==> src/rtl/button_pkg.sv <==
// Shared types and helpers for the button conditioner.
package button_pkg;

    typedef enum logic [1:0] {
        IDLE,
        DELAY,
        REPEAT
    } rpt_state_t;

    // Counter width able to hold 0..n-1, never narrower than one bit.
    function automatic int unsigned cnt_width(input int unsigned n);
        return (n <= 2) ? 1 : $clog2(n);
    endfunction

    function automatic int unsigned max_u(input int unsigned a, input int unsigned b);
        return (a > b) ? a : b;
    endfunction

endpackage

==> src/rtl/button_channel.sv <==
// One input channel: synchroniser, debounce counter, edge pulses and auto-repeat FSM.
module button_channel
    import button_pkg::*;
#(
    parameter int unsigned SYNC_STAGES     = 2,
    parameter int unsigned DEBOUNCE_CYCLES = 252000,
    parameter int unsigned REPEAT_DELAY    = 12600000,
    parameter int unsigned REPEAT_PERIOD   = 2520000
) (
    input  logic clk,
    input  logic rst_n,
    input  logic btn_in,
    input  logic repeat_en,
    output logic level,
    output logic press,
    output logic release_pulse,
    output logic pulse
);

    localparam int unsigned DW = cnt_width(DEBOUNCE_CYCLES);
    localparam int unsigned RW = cnt_width(max_u(REPEAT_DELAY, REPEAT_PERIOD));

    logic [SYNC_STAGES-1:0] sync;
    logic                   s;
    logic [DW-1:0]          dcnt;
    logic                   toggle_c;
    logic                   rise_c;
    logic                   fall_c;
    rpt_state_t             state, state_nxt;
    logic [RW-1:0]          rcnt, rcnt_nxt;
    logic                   rpt_evt_c;

    assign s        = sync[SYNC_STAGES-1];
    assign toggle_c = (s != level) && (dcnt == DW'(DEBOUNCE_CYCLES - 1));
    assign rise_c   = toggle_c & ~level;
    assign fall_c   = toggle_c & level;

    always_ff @(posedge clk or negedge rst_n) begin
        if (!rst_n) begin
            sync <= '0;
        end else begin
            sync <= {sync[SYNC_STAGES-2:0], btn_in};
        end
    end

    // Any disagreement that does not last the full window discards progress.
    always_ff @(posedge clk or negedge rst_n) begin
        if (!rst_n) begin
            dcnt          <= '0;
            level         <= 1'b0;
            press         <= 1'b0;
            release_pulse <= 1'b0;
        end else begin
            press         <= rise_c;
            release_pulse <= fall_c;
            if ((s == level) || toggle_c) begin
                dcnt <= '0;
            end else begin
                dcnt <= dcnt + DW'(1);
            end
            if (toggle_c) begin
                level <= ~level;
            end
        end
    end

    always_ff @(posedge clk or negedge rst_n) begin
        if (!rst_n) begin
            state <= IDLE;
            rcnt  <= '0;
            pulse <= 1'b0;
        end else begin
            state <= state_nxt;
            rcnt  <= rcnt_nxt;
            pulse <= rise_c | rpt_evt_c;
        end
    end

    // Entry is taken on the same edge that registers press; exit beats a due repeat.
    always_comb begin
        state_nxt = state;
        rcnt_nxt  = rcnt;
        rpt_evt_c = 1'b0;
        case (state)
            IDLE: begin
                if (rise_c && repeat_en) begin
                    state_nxt = DELAY;
                    rcnt_nxt  = '0;
                end
            end
            DELAY: begin
                if (fall_c || !repeat_en) begin
                    state_nxt = IDLE;
                    rcnt_nxt  = '0;
                end else if (rcnt == RW'(REPEAT_DELAY - 1)) begin
                    rpt_evt_c = 1'b1;
                    state_nxt = REPEAT;
                    rcnt_nxt  = '0;
                end else begin
                    rcnt_nxt = rcnt + RW'(1);
                end
            end
            REPEAT: begin
                if (fall_c || !repeat_en) begin
                    state_nxt = IDLE;
                    rcnt_nxt  = '0;
                end else if (rcnt == RW'(REPEAT_PERIOD - 1)) begin
                    rpt_evt_c = 1'b1;
                    rcnt_nxt  = '0;
                end else begin
                    rcnt_nxt = rcnt + RW'(1);
                end
            end
            default: begin
                state_nxt = IDLE;
                rcnt_nxt  = '0;
            end
        endcase
    end

endmodule

==> src/rtl/button_conditioner.sv <==
// N independent button/pad channels feeding the image pipeline controls.
// The falling-edge output is release_pulse because "release" is a reserved word.
module button_conditioner
    import button_pkg::*;
#(
    parameter int unsigned CHANNELS        = 8,
    parameter int unsigned SYNC_STAGES     = 2,
    parameter int unsigned DEBOUNCE_CYCLES = 252000,
    parameter int unsigned REPEAT_DELAY    = 12600000,
    parameter int unsigned REPEAT_PERIOD   = 2520000
) (
    input  logic                clk,
    input  logic                rst_n,
    input  logic [CHANNELS-1:0] btn_in,
    input  logic [CHANNELS-1:0] repeat_en,
    output logic [CHANNELS-1:0] level,
    output logic [CHANNELS-1:0] press,
    output logic [CHANNELS-1:0] release_pulse,
    output logic [CHANNELS-1:0] pulse
);

    for (genvar i = 0; i < CHANNELS; i++) begin : g_ch
        button_channel #(
            .SYNC_STAGES    (SYNC_STAGES),
            .DEBOUNCE_CYCLES(DEBOUNCE_CYCLES),
            .REPEAT_DELAY   (REPEAT_DELAY),
            .REPEAT_PERIOD  (REPEAT_PERIOD)
        ) u_ch (
            .clk          (clk),
            .rst_n        (rst_n),
            .btn_in       (btn_in[i]),
            .repeat_en    (repeat_en[i]),
            .level        (level[i]),
            .press        (press[i]),
            .release_pulse(release_pulse[i]),
            .pulse        (pulse[i])
        );
    end

endmodule

==> config.mk <==
export PLATFORM = asap7
export DESIGN_NAME = button_conditioner
export DESIGN_NICKNAME = d
export VERILOG_FILES = /design/src/rtl/button_pkg.sv /design/src/rtl/button_channel.sv /design/src/rtl/button_conditioner.sv
export SDC_FILE = /design/constraint.sdc
export NUM_CORES = 1
export LEC_CHECK = 0
export ABC_CLOCK_PERIOD_IN_PS = 500
export BUFFER_PORTS_ARGS = -buffer_cell BUFx2_ASAP7_75t_R
export CORE_MARGIN = 1
export CORE_UTILIZATION = 62
export CORNER = TC
export DETAILED_ROUTE_END_ITERATION = 16
export HOLD_SLACK_MARGIN = 10.0
export PLACE_DENSITY_LB_ADDON = 0.25
export SLEW_MARGIN = 40
export SYNTH_ARGS = -nofsm -noshare
export SYNTH_HDL_FRONTEND = slang
export SYNTH_SLANG_ARGS = --single-unit
==> constraint.sdc <==
# times in ps, capacitances in fF
create_clock -name clk -period 500 [get_ports clk]
set_input_delay 25 -clock clk [delete_from_list [all_inputs] [get_ports clk]]
set_output_delay 25 -clock clk [all_outputs]
set_load 1 [all_outputs]
==> reports/qor.txt, run 1 <==
outcome -> finished, final reports clean
area grow syn2layout -> 12.0%
Clock Latency Late Sink -> 97 ps
CP max stage cell -> DFFASRHQNx1
Slew Viols, Final -> 0
largest net degree at the start of global routing -> 92
drt drc -> 0
CTS tree -> built
number of distinct library cells after synthesis -> 31
Total GRT Usage -> 0.103
Hold Path End -> g_ch[4].u_ch.sync[0]$_DFF_PN0_
Lkg Pwr -> 247 nW
Clk pin slew, worst setup/hold paths -> 17 ps
RSZ-0062 raised after global routing -> no
Iter 0 DRT Violations -> 609
WL/cell -> 1.81 µm
GPL Wtd Cong -> 0.562
Die Span X -> 24.3 µm
antenna-violating nets left -> 0
Die ar. -> 590 µm²
Clock Path Buffers -> 3
critical-path maximum fanout -> 22
Final Hold Fails -> 0
clock skew -> 11.0 ps
worst hold path cell count -> 6
synth top area cells -> DFFASRHQNx1, AND3x1, NAND2x1
DP HPWL -> 3.48 mm
Critical Path RT -> 586 ps
DRT Pass-1 Iters -> 4
Hold WS -> 15.5 ps
Max Freq -> 2180 MHz
Synth top area share -> 0.492
Post-Syn Instances -> 2144
worst r2r src -> g_ch[0].u_ch.dcnt[0]$_DFF_PN0_
detailed-route via count -> 21100
DR vias/cell -> 7.54
Max-cap violations -> 0
Avg Inst Size Synth -> 0.144 µm²
worst path cell trace -> OR5x1, OR5x1, NOR2x1, AND3x1, AO21x1, NAND2x1, OA211x2
initial core utilization -> 0.625
clock period minus worst slack -> 458 ps
num rows -> 82
Sink Count -> 400
part of the cycle the worst path needs -> 0.916
CTS buffer count -> 23
first-pass GRT wire length -> 8.60 mm
R2R depth -> 7
power per cell area -> 4080 nW/µm²
crit path kind -> flip-flop to flip-flop
r2r endpoint -> g_ch[0].u_ch.rcnt[18]$_DFFE_PN0P_
cell taking the most area after synthesis -> DFFASRHQNx1
ant diodes -> 0
FF-to-FF setup slack -> 42 ps
worst-margin pin slew -> 187 ps
Filler Cells Inserted -> 2504
Top Ports -> 50
setup violators final -> 0
CORE AREA -> 493 µm²
overall power -> 1.41 mW
CP max stage delay -> 77 ps
Sum Neg Setup Slack -> 0 ps
crit path DAT -> 544 ps
peak supply drop -> 2.76 mV
Worst setup EP type -> flip-flop
#FFs+latches synth -> 400
Port Buffers -> 49
post-CTS setup buffers -> 0
Post-Syn Area -> 308 µm²
Seq/Total Area, Yosys -> 0.492
routed wire length -> 5.09 mm
Slew headroom -> 0.415
GRT overflow -> 0
nets@finish -> 2644
worst hold path type -> primary input to flip-flop
critical path launch point type -> flip-flop
most frequent cells in the layout -> DFFASRHQNx1, TIEHIx1, INVx1, AND3x1, NAND2x1
Die Y -> 24.3 µm
CTS root buf -> BUFx8
CTS H-tree lvls -> 1
Hold Crit Start -> btn_in[4]
ratio of cells with drive above 1 in the final layout -> 0.176
Syn. warnings -> 1
vias in the first global route -> 19500
crit-path most repeated cell -> OR5x1
==> flip-flops by register name (all words and copies together), names as in the netlist <==
| name | cells |
|---|---|
| g_ch.u_ch.sync | 16 |
| g_ch.u_ch.rcnt | 192 |
| g_ch.u_ch.pulse | 8 |
| g_ch.u_ch.level | 8 |
| g_ch.u_ch.dcnt | 144 |
| g_ch.u_ch.release_pulse | 8 |
| g_ch.u_ch.press | 8 |
| g_ch.u_ch.state | 16 |
==> critical path, delay by kind of cell (launching register included) <==
kind            cells  cell delay [ps]
simple gates        5              261
compound gates      2              104
flops               1               77
==> area by class of cell <==
| class | count | area (µm²) | share of cell area |
|---|---|---|---|
| clock buffer | 35 | 8.75 | 0.0254 |
| clock inverter | 5 | 0.744 | 0.00216 |
| inverter | 249 | 10.9 | 0.0316 |
| multi-input combinational | 1406 | 139 | 0.403 |
| sequential | 400 | 152 | 0.440 |
| tap | 164 | 4.78 | 0.0139 |
| tie | 400 | 17.5 | 0.0507 |
| timing repair buffer | 146 | 11.5 | 0.0335 |
==> through the flow <==
stage | area (µm²) | utilization | instances | worst slack [ps]
after floorplan | 325 | - | 2543 | 79.2
after global placement | 329 | 0.668 | 2682 | 60.7
after detailed placement | 329 | 0.668 | 2682 | 54.7
after CTS | 344 | 0.698 | 2800 | 48.2
after global routing | 345 | 0.700 | 2805 | 33.2
final | 345 | 0.700 | 2805 | 42.1
==> synthesized netlist by cell type <==
| master | instances |
|---|---|
| DFFASRHQNx1 | 400 |
| AND3x1 | 249 |
| INVx1 | 249 |
| NAND2x1 | 186 |
| AO21x1 | 142 |
| OR3x1 | 142 |
| OR4x1 | 90 |
| OR2x2 | 89 |
| BUFx2 | 86 |
| OAI21x1 | 74 |
| AND2x2 | 69 |
| OR5x1 | 61 |
| NOR2x1 | 46 |
| AND4x1 | 43 |
| XOR2x2 | 38 |
| OA21x2 | 36 |
| AO32x1 | 27 |
| XNOR2x2 | 22 |
| AND5x1 | 20 |
| OA211x2 | 18 |
| AOI21x1 | 15 |
| NAND3x1 | 9 |
| AO221x1 | 7 |
| NOR3x1 | 6 |
| AO22x1 | 5 |
| OA31x2 | 5 |
| OAI22x1 | 4 |
| AOI211x1 | 2 |
| BUFx3 | 2 |
| OA22x2 | 1 |
| TIEHIx1 | 1 |
==> power breakdown <==
part | leakage, nW | total [mW] | switching (mW) | internal, mW
Clock | 14.2 | 0.696 | 0.327 | 0.369
Combinational | 174 | 0.134 | 0.0845 | 0.0495
Sequential | 58.5 | 0.576 | 0.0153 | 0.561
==> cells by family after synthesis <==
| family | after synthesis | synth area share |
|---|---|---|
| compound gates | 336 | 0.116 |
| simple gates | 1010 | 0.304 |
| other cells | 1 | 0.000142 |
| flops | 400 | 0.492 |
| buf+inv | 337 | 0.0563 |
| xor+xnor | 60 | 0.0312 |
==> worst max-delay path by stage <==
stage | slack (ps) | from | endpoint
floorplan | 79 | g_ch[5].u_ch.dcnt[0]$_DFF_PN0_ | g_ch[5].u_ch.dcnt[17]$_DFF_PN0_
global placement | 61 | g_ch[0].u_ch.dcnt[0]$_DFF_PN0_ | g_ch[0].u_ch.rcnt[18]$_DFFE_PN0P_
detailed placement | 55 | g_ch[0].u_ch.dcnt[0]$_DFF_PN0_ | g_ch[0].u_ch.rcnt[18]$_DFFE_PN0P_
CTS | 48 | g_ch[0].u_ch.dcnt[0]$_DFF_PN0_ | g_ch[0].u_ch.rcnt[18]$_DFFE_PN0P_
global route | 33 | g_ch[0].u_ch.dcnt[0]$_DFF_PN0_ | g_ch[0].u_ch.rcnt[18]$_DFFE_PN0P_
finish | 42 | g_ch[0].u_ch.dcnt[0]$_DFF_PN0_ | g_ch[0].u_ch.rcnt[18]$_DFFE_PN0P_
==> what timing repair did <==
item                                   in CTS  in global routing
endpoints found under the hold margin     366                 13
setup endpoints to repair                   0                  0
gates resized for setup                     0                  0
hold buffers                               78                  1
==> layer usage <==
metal | part of all wire | wire [µm] | GRT usage
M2 | 0.37 | 1870 | 0.245
M4 | 0.076 | 385 | 0.0142
M3 | 0.54 | 2730 | 0.227
M5 | 0.020 | 103 | 0.0147
M7 | 0 | 0 | 0
M6 | 0 | 0 | 0
Note: power is estimated with default switching activity, not from simulation.
==> inputs of run 2 (changes only) <==
--- a/config.mk
+++ b/config.mk
@@ -7,9 +7,12 @@
 export LEC_CHECK = 0
 export ABC_CLOCK_PERIOD_IN_PS = 500
 export BUFFER_PORTS_ARGS = -buffer_cell BUFx2_ASAP7_75t_R
+export CELL_PAD_IN_SITES_DETAIL_PLACEMENT = 1
+export CELL_PAD_IN_SITES_GLOBAL_PLACEMENT = 1
 export CORE_MARGIN = 1
-export CORE_UTILIZATION = 62
+export CORE_UTILIZATION = 53
 export CORNER = TC
+export CTS_BUF_LIST = BUFx2_ASAP7_75t_R BUFx4_ASAP7_75t_R BUFx8_ASAP7_75t_R
 export DETAILED_ROUTE_END_ITERATION = 16
 export HOLD_SLACK_MARGIN = 10.0
 export PLACE_DENSITY_LB_ADDON = 0.25
==> reports/qor.txt, run 2 (synthesis results as in run 1) <==
Hold Crit Start -> repeat_en[1]
drt drc -> 0 (unchanged)
CTS root buf -> BUFx8
most frequent cells in the layout -> DFFASRHQNx1, TIEHIx1, INVx1, AND3x1, NAND2x1
num rows -> 88 (+7.3%)
Iter 0 DRT Violations -> 549 (-9.9%)
sw power -> 0.432 mW (+1.3%)
Max Freq -> 2270 MHz (+4.1%)
# hold bufs at CTS -> 69 (-12%)
part of the cycle the worst path needs -> 0.880 (-0.0358)
DR vias/cell -> 7.45 (-1.2%)
Top Ports -> 50 (unchanged)
antenna-violating nets left -> 0 (unchanged)
DP HPWL -> 3.88 mm (+11%)
register name with the most flops -> g_ch.u_ch.rcnt
CP max stage cell -> DFFASRHQNx1
GPL Wtd Cong -> 0.562 (about the same)
Total GRT Usage -> 0.101 (-0.00149)
Worst setup EP type -> flip-flop
worst r2r src -> g_ch[2].u_ch.dcnt[14]$_DFF_PN0_
Die Span X -> 26.1 µm (+7.5%)
detailed-route via count -> 21300 (+0.56%)
ratio of cells with drive above 1 in the final layout -> 0.187 (+0.0114)
Clk pin slew, worst setup/hold paths -> 15 ps (-2 ps)
Cell Int Power -> 1.07 mW (+9.0%)
Filler Cells Inserted -> 4116 (+64%)
routed wire length -> 5.71 mm (+12%)
r2r endpoint -> g_ch[2].u_ch.rcnt[3]$_DFFE_PN0P_
Slew headroom -> 0.515 (+0.100)
Lkg Pwr -> 250 nW (+1.4%)
Worst path top cell family by delay -> simple AND/OR/NAND/NOR gates
Sink Count -> 400 (unchanged)
FF-to-FF setup slack -> 60 ps (+18 ps)
crit-path most repeated cell -> OR4x1
Critical Path RT -> 570 ps (-16 ps)
Clock Latency Late Sink -> 88 ps (-9 ps)
ant diodes -> 0 (unchanged)
GRT overflow -> 0 (unchanged)
Placed Cells -> 2695 (+0.48%)
Die ar. -> 681 µm² (+16%)
area grow syn2layout -> 13.1%
vias in the first global route -> 20700 (+5.8%)
worst hold path type -> primary input to flip-flop
final worst setup slack -> 60.0 ps (+17.9 ps)
initial core utilization -> 0.539 (-0.0858)
Sum Neg Setup Slack -> 0 ps (unchanged)
CP max stage delay -> 80 ps (+3 ps)
Comb power frac -> 0.091 (-0.004)
WP buf/inv -> 1 (+1)
nets@finish -> 2663 (+0.72%)
Die Y -> 26.1 µm (+7.5%)
CTS tree -> built
Sw Ratio -> 0.288 (-0.0152)
DRT Pass-1 Iters -> 4 (unchanged)
WL/cell -> 2.00 µm (+10%)
CTS buffer count -> 49 (+110%)
Clock Path Buffers -> 3 (unchanged)
crit path DAT -> 510 ps (-34 ps)
Port Buffers -> 49 (unchanged)
peak supply drop -> 1.55 mV (-44%)
Worst Setup EP -> g_ch[2].u_ch.rcnt[3]$_DFFE_PN0P_
largest net degree at the start of global routing -> 119 (+29%)
R2R depth -> 8 (+1)
final std cells w/o fill -> 2854 (+1.7%)
worst setup path start -> g_ch[2].u_ch.dcnt[14]$_DFF_PN0_
CTS H-tree lvls -> 2 (+1)
Final Hold Fails -> 0 (unchanged)
Clk pwr share -> 0.524 (+0.029)
Slew Viols, Final -> 0 (unchanged)
Stages on worst setup path -> 8 (+1)
worst-margin pin slew -> 155 ps (-32.1 ps)
crit path kind -> flip-flop to flip-flop
Max-cap violations -> 0 (unchanged)
post-CTS setup buffers -> 0 (unchanged)
Largest regs -> g_ch.u_ch.rcnt (192), g_ch.u_ch.dcnt (144)
outcome -> finished, final reports clean
share of the core filled with cells -> 0.610 (-0.0898)
critical path launch point type -> flip-flop
first-pass GRT wire length -> 9.57 mm (+11%)
setup violators final -> 0 (unchanged)
Largest register FFs -> 192 (unchanged)
CORE AREA -> 571 µm² (+16%)
Reg power frac -> 0.385 (-0.025)
clock skew -> 6.14 ps (-4.81 ps)
worst path cell trace -> OR3x1, OR5x1, OR4x1, OA211x2, BUFx3, OR4x1, XOR2x2, AND2x2
power per cell area -> 4310 nW/µm² (+5.5%)
DP Worst Slack -> 62.0 ps (+7.30 ps)
RSZ-0062 raised after global routing -> no
critical-path maximum fanout -> 13 (-41%)
clock period minus worst slack -> 440 ps (-17.9 ps)
==> run 2: worst min path at each step <==
stage	to	cells after the start	slack [ps]
floorplan	g_ch[0].u_ch.dcnt[0]$_DFF_PN0_	0	4
detailed placement	g_ch[5].u_ch.sync[0]$_DFF_PN0_	1	30
finish	g_ch[1].u_ch.rcnt[21]$_DFFE_PN0P_	5	17
global placement	g_ch[7].u_ch.sync[0]$_DFF_PN0_	1	30
CTS	g_ch[1].u_ch.rcnt[21]$_DFFE_PN0P_	5	12
global route	g_ch[3].u_ch.state[0]$_DFFE_PN0P_	4	12
==> run 2: tightest hold or removal path, stage by stage <==
cell and delay [ps]:
BUFx2 14, BUFx2 20, BUFx2 20, AO21x1 27
OAI21x1 12
==> run 2: routing by layer <==
metal	routed length (µm)	track usage
M7	0	0
M6	0	0
M5	109	0.0167
M4	363	0.0183
M3	3050	0.223
M2	2180	0.234
==> run 2: area by class of cell <==
cell class | count | area (µm²) | area share
inverters | 249 | 10.9 | 0.0313
flip-flops and latches | 400 | 152 | 0.435
well taps | 176 | 5.13 | 0.0147
repair buffers | 139 | 11.8 | 0.0339
multi-input cells | 1406 | 139 | 0.399
clock buffers | 80 | 12.2 | 0.0349
clock inverters | 4 | 0.292 | 0.000837
tie cells | 400 | 17.5 | 0.0502
==> run 2: power groups by stage <==
stage | Combinational, mW | Clock (mW) | Sequential, mW
after CTS | 0.129 | 0.799 | 0.577
after detailed placement | 0.120 | 0 | 0.590
after global placement | 0.118 | 0 | 0.590
after global routing | 0.146 | 0.831 | 0.578
final | 0.137 | 0.786 | 0.577
after floorplan | 0.0915 | 0 | 0.588
==> run 2: stage by stage <==
stage	total power, mW	area (µm²)	hold slack [ps]
3_5_place_dp	0.710	329	30.5
6_report	1.50	348	17.4
4_1_cts	1.50	347	11.6
2_1_floorplan	0.680	325	3.84
5_1_grt	1.56	348	12.1
3_3_place_gp	0.707	329	30.4
==> inputs of run 3 (changes only) <==
--- a/config.mk
+++ b/config.mk
@@ -15,8 +15,10 @@
 export CTS_BUF_LIST = BUFx2_ASAP7_75t_R BUFx4_ASAP7_75t_R BUFx8_ASAP7_75t_R
 export DETAILED_ROUTE_END_ITERATION = 16
 export HOLD_SLACK_MARGIN = 10.0
-export PLACE_DENSITY_LB_ADDON = 0.25
+export PLACE_DENSITY = 0.94
 export SLEW_MARGIN = 40
 export SYNTH_ARGS = -nofsm -noshare
 export SYNTH_HDL_FRONTEND = slang
+export SYNTH_HIERARCHICAL = 1
+export SYNTH_MINIMUM_KEEP_SIZE = 0
 export SYNTH_SLANG_ARGS = --single-unit
==> constraint.sdc (replaced) <==
# times in ps, capacitances in fF
create_clock -name clk -period 500 [get_ports clk]
set_input_delay 25 -clock clk [delete_from_list [all_inputs] [get_ports clk]]
set_output_delay 25 -clock clk [all_outputs]
set_load 2 [all_outputs]
==> reports/qor.txt, run 3 <==
outcome -> finished, final reports clean
Die Y -> 26.3 µm (+0.57%)
CORE AREA -> 581 µm² (+1.8%)
Clk pwr share -> 0.513 (-0.011)
Final Cell Area -> 351 µm² (+0.84%)
worst hold path type -> primary input to flip-flop
CTS root buf -> BUFx8
post-synthesis simple-gate area fraction -> 0.297 (-0.00744)
power per cell area -> 4160 nW/µm² (-3.4%)
overall power -> 1.46 mW (-2.6%)
post-synthesis compound-gate area fraction -> 0.119 (+0.00368)
WP buf/inv -> 0 (-1)
M4 WL -> 431 µm (+19%)
Top FF cell, synth -> DFFASRHQNx1
critical path launch point type -> flip-flop
drt drc -> 0 (unchanged)
DP Worst Slack -> 97.4 ps (+35.5 ps)
nets@finish -> 2666 (+0.11%)
Sum Neg Setup Slack -> 0 ps (unchanged)
final worst setup slack -> 92.1 ps (+32.0 ps)
cell taking the most area after synthesis -> DFFASRHQNx1
antenna-violating nets left -> 0 (unchanged)
CP max stage cell -> DFFASRHQNx1
Worst setup EP type -> flip-flop
adder-cell area share of the yosys netlist -> 0 (unchanged)
Critical Path RT -> 580 ps (+10 ps)
Iter 0 DRT Violations -> 601 (+9.5%)
clock period minus worst slack -> 408 ps (-32.0 ps)
most frequent cell after synthesis -> DFFASRHQNx1
DRT Pass-1 Iters -> 4 (unchanged)
Hold WS -> 17.8 ps (+0.323 ps)
CP max stage delay -> 75 ps (-5 ps)
worst-margin pin slew -> 169 ps (+13.6 ps)
largest net degree at the start of global routing -> 133 (+12%)
Worst path top cell family by delay -> compound AO/OA/AOI/OAI gates
part of the cycle the worst path needs -> 0.816 (-0.0641)
ant diodes -> 0 (unchanged)
num rows -> 89 (+1.1%)
Reg power frac -> 0.404 (+0.019)
Die Span X -> 26.3 µm (+0.57%)
synth cell count leaders -> DFFASRHQNx1, INVx1, NAND2x1, AND3x1, OR3x1
ys async rst share -> 1.00 (unchanged)
Clk pin slew, worst setup/hold paths -> 14 ps (about the same)
crit path DAT -> 488 ps (-22 ps)
DR vias/cell -> 7.60 (+2.0%)
#FFs+latches synth -> 400 (unchanged)
Cell Int Power -> 1.03 mW (-3.3%)
post-cts sizing count -> 0
Comb power frac -> 0.083 (-0.008)
Final Hold Fails -> 0 (unchanged)
Top Ports -> 50 (unchanged)
critical-path maximum fanout -> 24 (+11)
CTS H-tree lvls -> 2 (unchanged)
Port Buffers -> 49 (unchanged)
Clock Latency Late Sink -> 88 ps (about the same)
initial core utilization -> 0.536 (-0.00304)
Max-cap violations -> 0 (unchanged)
CTS tree -> built
Avg Inst Size Synth -> 0.145 µm² (+1.0%)
Post-Syn Instances -> 2149 (+0.23%)
post-synthesis xor/xnor area fraction -> 0.0363 (+0.00504)
Synth top area share -> 0.486 (-0.00606)
first-pass GRT wire length -> 9.98 mm (+4.3%)
clock skew -> 6.70 ps (+0.557 ps)
Sink Count -> 400 (unchanged)
WL/cell -> 2.10 µm (+5.1%)
Max Freq -> 2450 MHz (+7.9%)
Clock Path Buffers -> 3 (unchanged)
routed length on M3 -> 3.37 mm (+10%)
Register Area -> 152 µm² (unchanged)
RSZ-0062 raised after global routing -> no
CTS buffer count -> 48 (-2.0%)
Lkg Pwr -> 247 nW (-1.2%)
worst path cell trace -> OR5x1, NOR3x1, NAND2x1, OA21x2, AO21x1, OA211x2
sw power -> 0.429 mW (-0.92%)
Total GRT Usage -> 0.103 (+0.00184)
area grow syn2layout -> 12.7%
area of the multi-input gates -> 141 µm² (+1.5%)
crit path kind -> flip-flop to flip-flop
final std cells w/o fill -> 2857 (+0.11%)
Post-Syn Area -> 312 µm² (+1.2%)
most frequent cells in the layout -> DFFASRHQNx1, TIEHIx1, INVx1
vias in the first global route -> 21200 (+2.6%)
share of the core filled with cells -> 0.604 (-0.00585)
Slew headroom -> 0.473 (-0.0425)
synth top area cells -> DFFASRHQNx1, NAND2x1, AND3x1
largest family of logic cells by synthesized area -> simple AND/OR/NAND/NOR gates
setup violators final -> 0 (unchanged)
Sw Ratio -> 0.293 (+0.00504)
Die ar. -> 689 µm² (+1.1%)
Largest register FFs -> 192 (unchanged)
Filler Cells Inserted -> 4044 (-1.7%)
routed wire length -> 6.01 mm (+5.2%)
Largest regs -> g_ch.u_ch/rcnt (192), g_ch.u_ch/dcnt (144)
DP HPWL -> 4.13 mm (+6.4%)
GRT overflow -> 0 (unchanged)
number of distinct library cells after synthesis -> 40 (+29%)
placed cell area -> 333 µm² (+1.1%)
peak supply drop -> 1.55 mV (-0.50%)
post-CTS setup buffers -> 0 (unchanged)
detailed-route via count -> 21700 (+2.1%)
GPL Wtd Cong -> 0.560 (-0.27%)
Slew Viols, Final -> 0 (unchanged)
Syn. warnings -> 40 (+39)
register name with the most flops -> g_ch.u_ch/rcnt
ratio of cells with drive above 1 in the final layout -> 0.175 (-0.0120)
DRT M2 WL -> 2.10 mm (-3.8%)
Seq/Total Area, Yosys -> 0.486 (-0.00606)
Placed Cells -> 2704 (+0.33%)
run 3: changes by cell type after synthesis, moves of 25 or more:
| cell | change |
|---|---|
| NOR2x1 | +27 |
| AO21x1 | -96 |
| OAI21x1 | -27 |
| NAND2x1 | +58 |
| BUFx2 | -26 |
| OA21x2 | -25 |
| AND3x1 | -91 |
| AO32x1 | +91 |
| INVx1 | +50 |
run 3: final cells by class:
cell class / instances / share of cell area
multi-input cells: 1372 / 0.402
well taps: 178 / 0.0148
repair buffers: 127 / 0.0319
inverters: 299 / 0.0372
tie cells: 400 / 0.0498
clock buffers: 72 / 0.0315
flip-flops and latches: 400 / 0.432
clock inverters: 9 / 0.00158
run 3: per-layer routing:
metal  part of all wire  GRT usage  vias up
M1                    -          -     8106
M2                 0.35      0.226    12400
M3                 0.56      0.238     1046
M4                0.072     0.0190      115
M5                0.017     0.0153        0
M6                    0          0        0
M7                    0          0        -
run 3: kinds of logic (layout without fill, tap and decap cells):
| family | count (synthesis) | after routing |
|---|---|---|
| AO/OA/AOI/OAI | 314 | 314 |
| XOR/XNOR | 70 | 70 |
| buffers and inverters | 369 | 507 |
| flip-flops | 400 | 400 |
| other | 8 | 400 |
| AND/OR/NAND/NOR | 988 | 988 |
run 3: what timing repair did:
| action | in CTS | in global routing |
|---|---|---|
| setup endpoints to repair | 0 | 0 |
| hold endpoints to repair | 268 | 41 |
| hold buffers | 67 | 1 |
run 3: power groups by stage:
stage	logic [mW]	clock network (mW)	registers [mW]
after global placement	0.103	0	0.602
final	0.122	0.749	0.590
after floorplan	0.0856	0	0.597
after detailed placement	0.106	0	0.603
after CTS	0.115	0.759	0.590
after global routing	0.130	0.793	0.590
run 3: worst paths after layout:
| kind | end | cells after the start | slack, ps | startpoint |
|---|---|---|---|---|
| min in group asynchronous | g_ch[2].u_ch/rcnt[21]$_DFFE_PN0P_ | 6 | 25 | rst_n |
| max in group asynchronous | g_ch[7].u_ch/state[0]$_DFFE_PN0P_ | 8 | 346 | rst_n |
| max | g_ch[7].u_ch/rcnt[10]$_DFFE_PN0P_ | 6 | 92 | g_ch[7].u_ch/dcnt[0]$_DFF_PN0_ |
| max reg2reg | g_ch[7].u_ch/rcnt[10]$_DFFE_PN0P_ | 6 | 92 | g_ch[7].u_ch/dcnt[0]$_DFF_PN0_ |
| min reg2reg | g_ch[2].u_ch/sync[1]$_DFF_PN0_ | 1 | 46 | g_ch[2].u_ch/sync[0]$_DFF_PN0_ |
| min | g_ch[7].u_ch/pulse$_DFF_PN0_ | 5 | 18 | repeat_en[7] |
run 3: worst reg2reg max path, stage delays in order (launching register included):
cell and delay [ps]:
DFFASRHQNx1 75, OR5x1 75, NOR3x1 33, NAND2x1 35, OA21x2 38, AO21x1 72, OA211x2 74
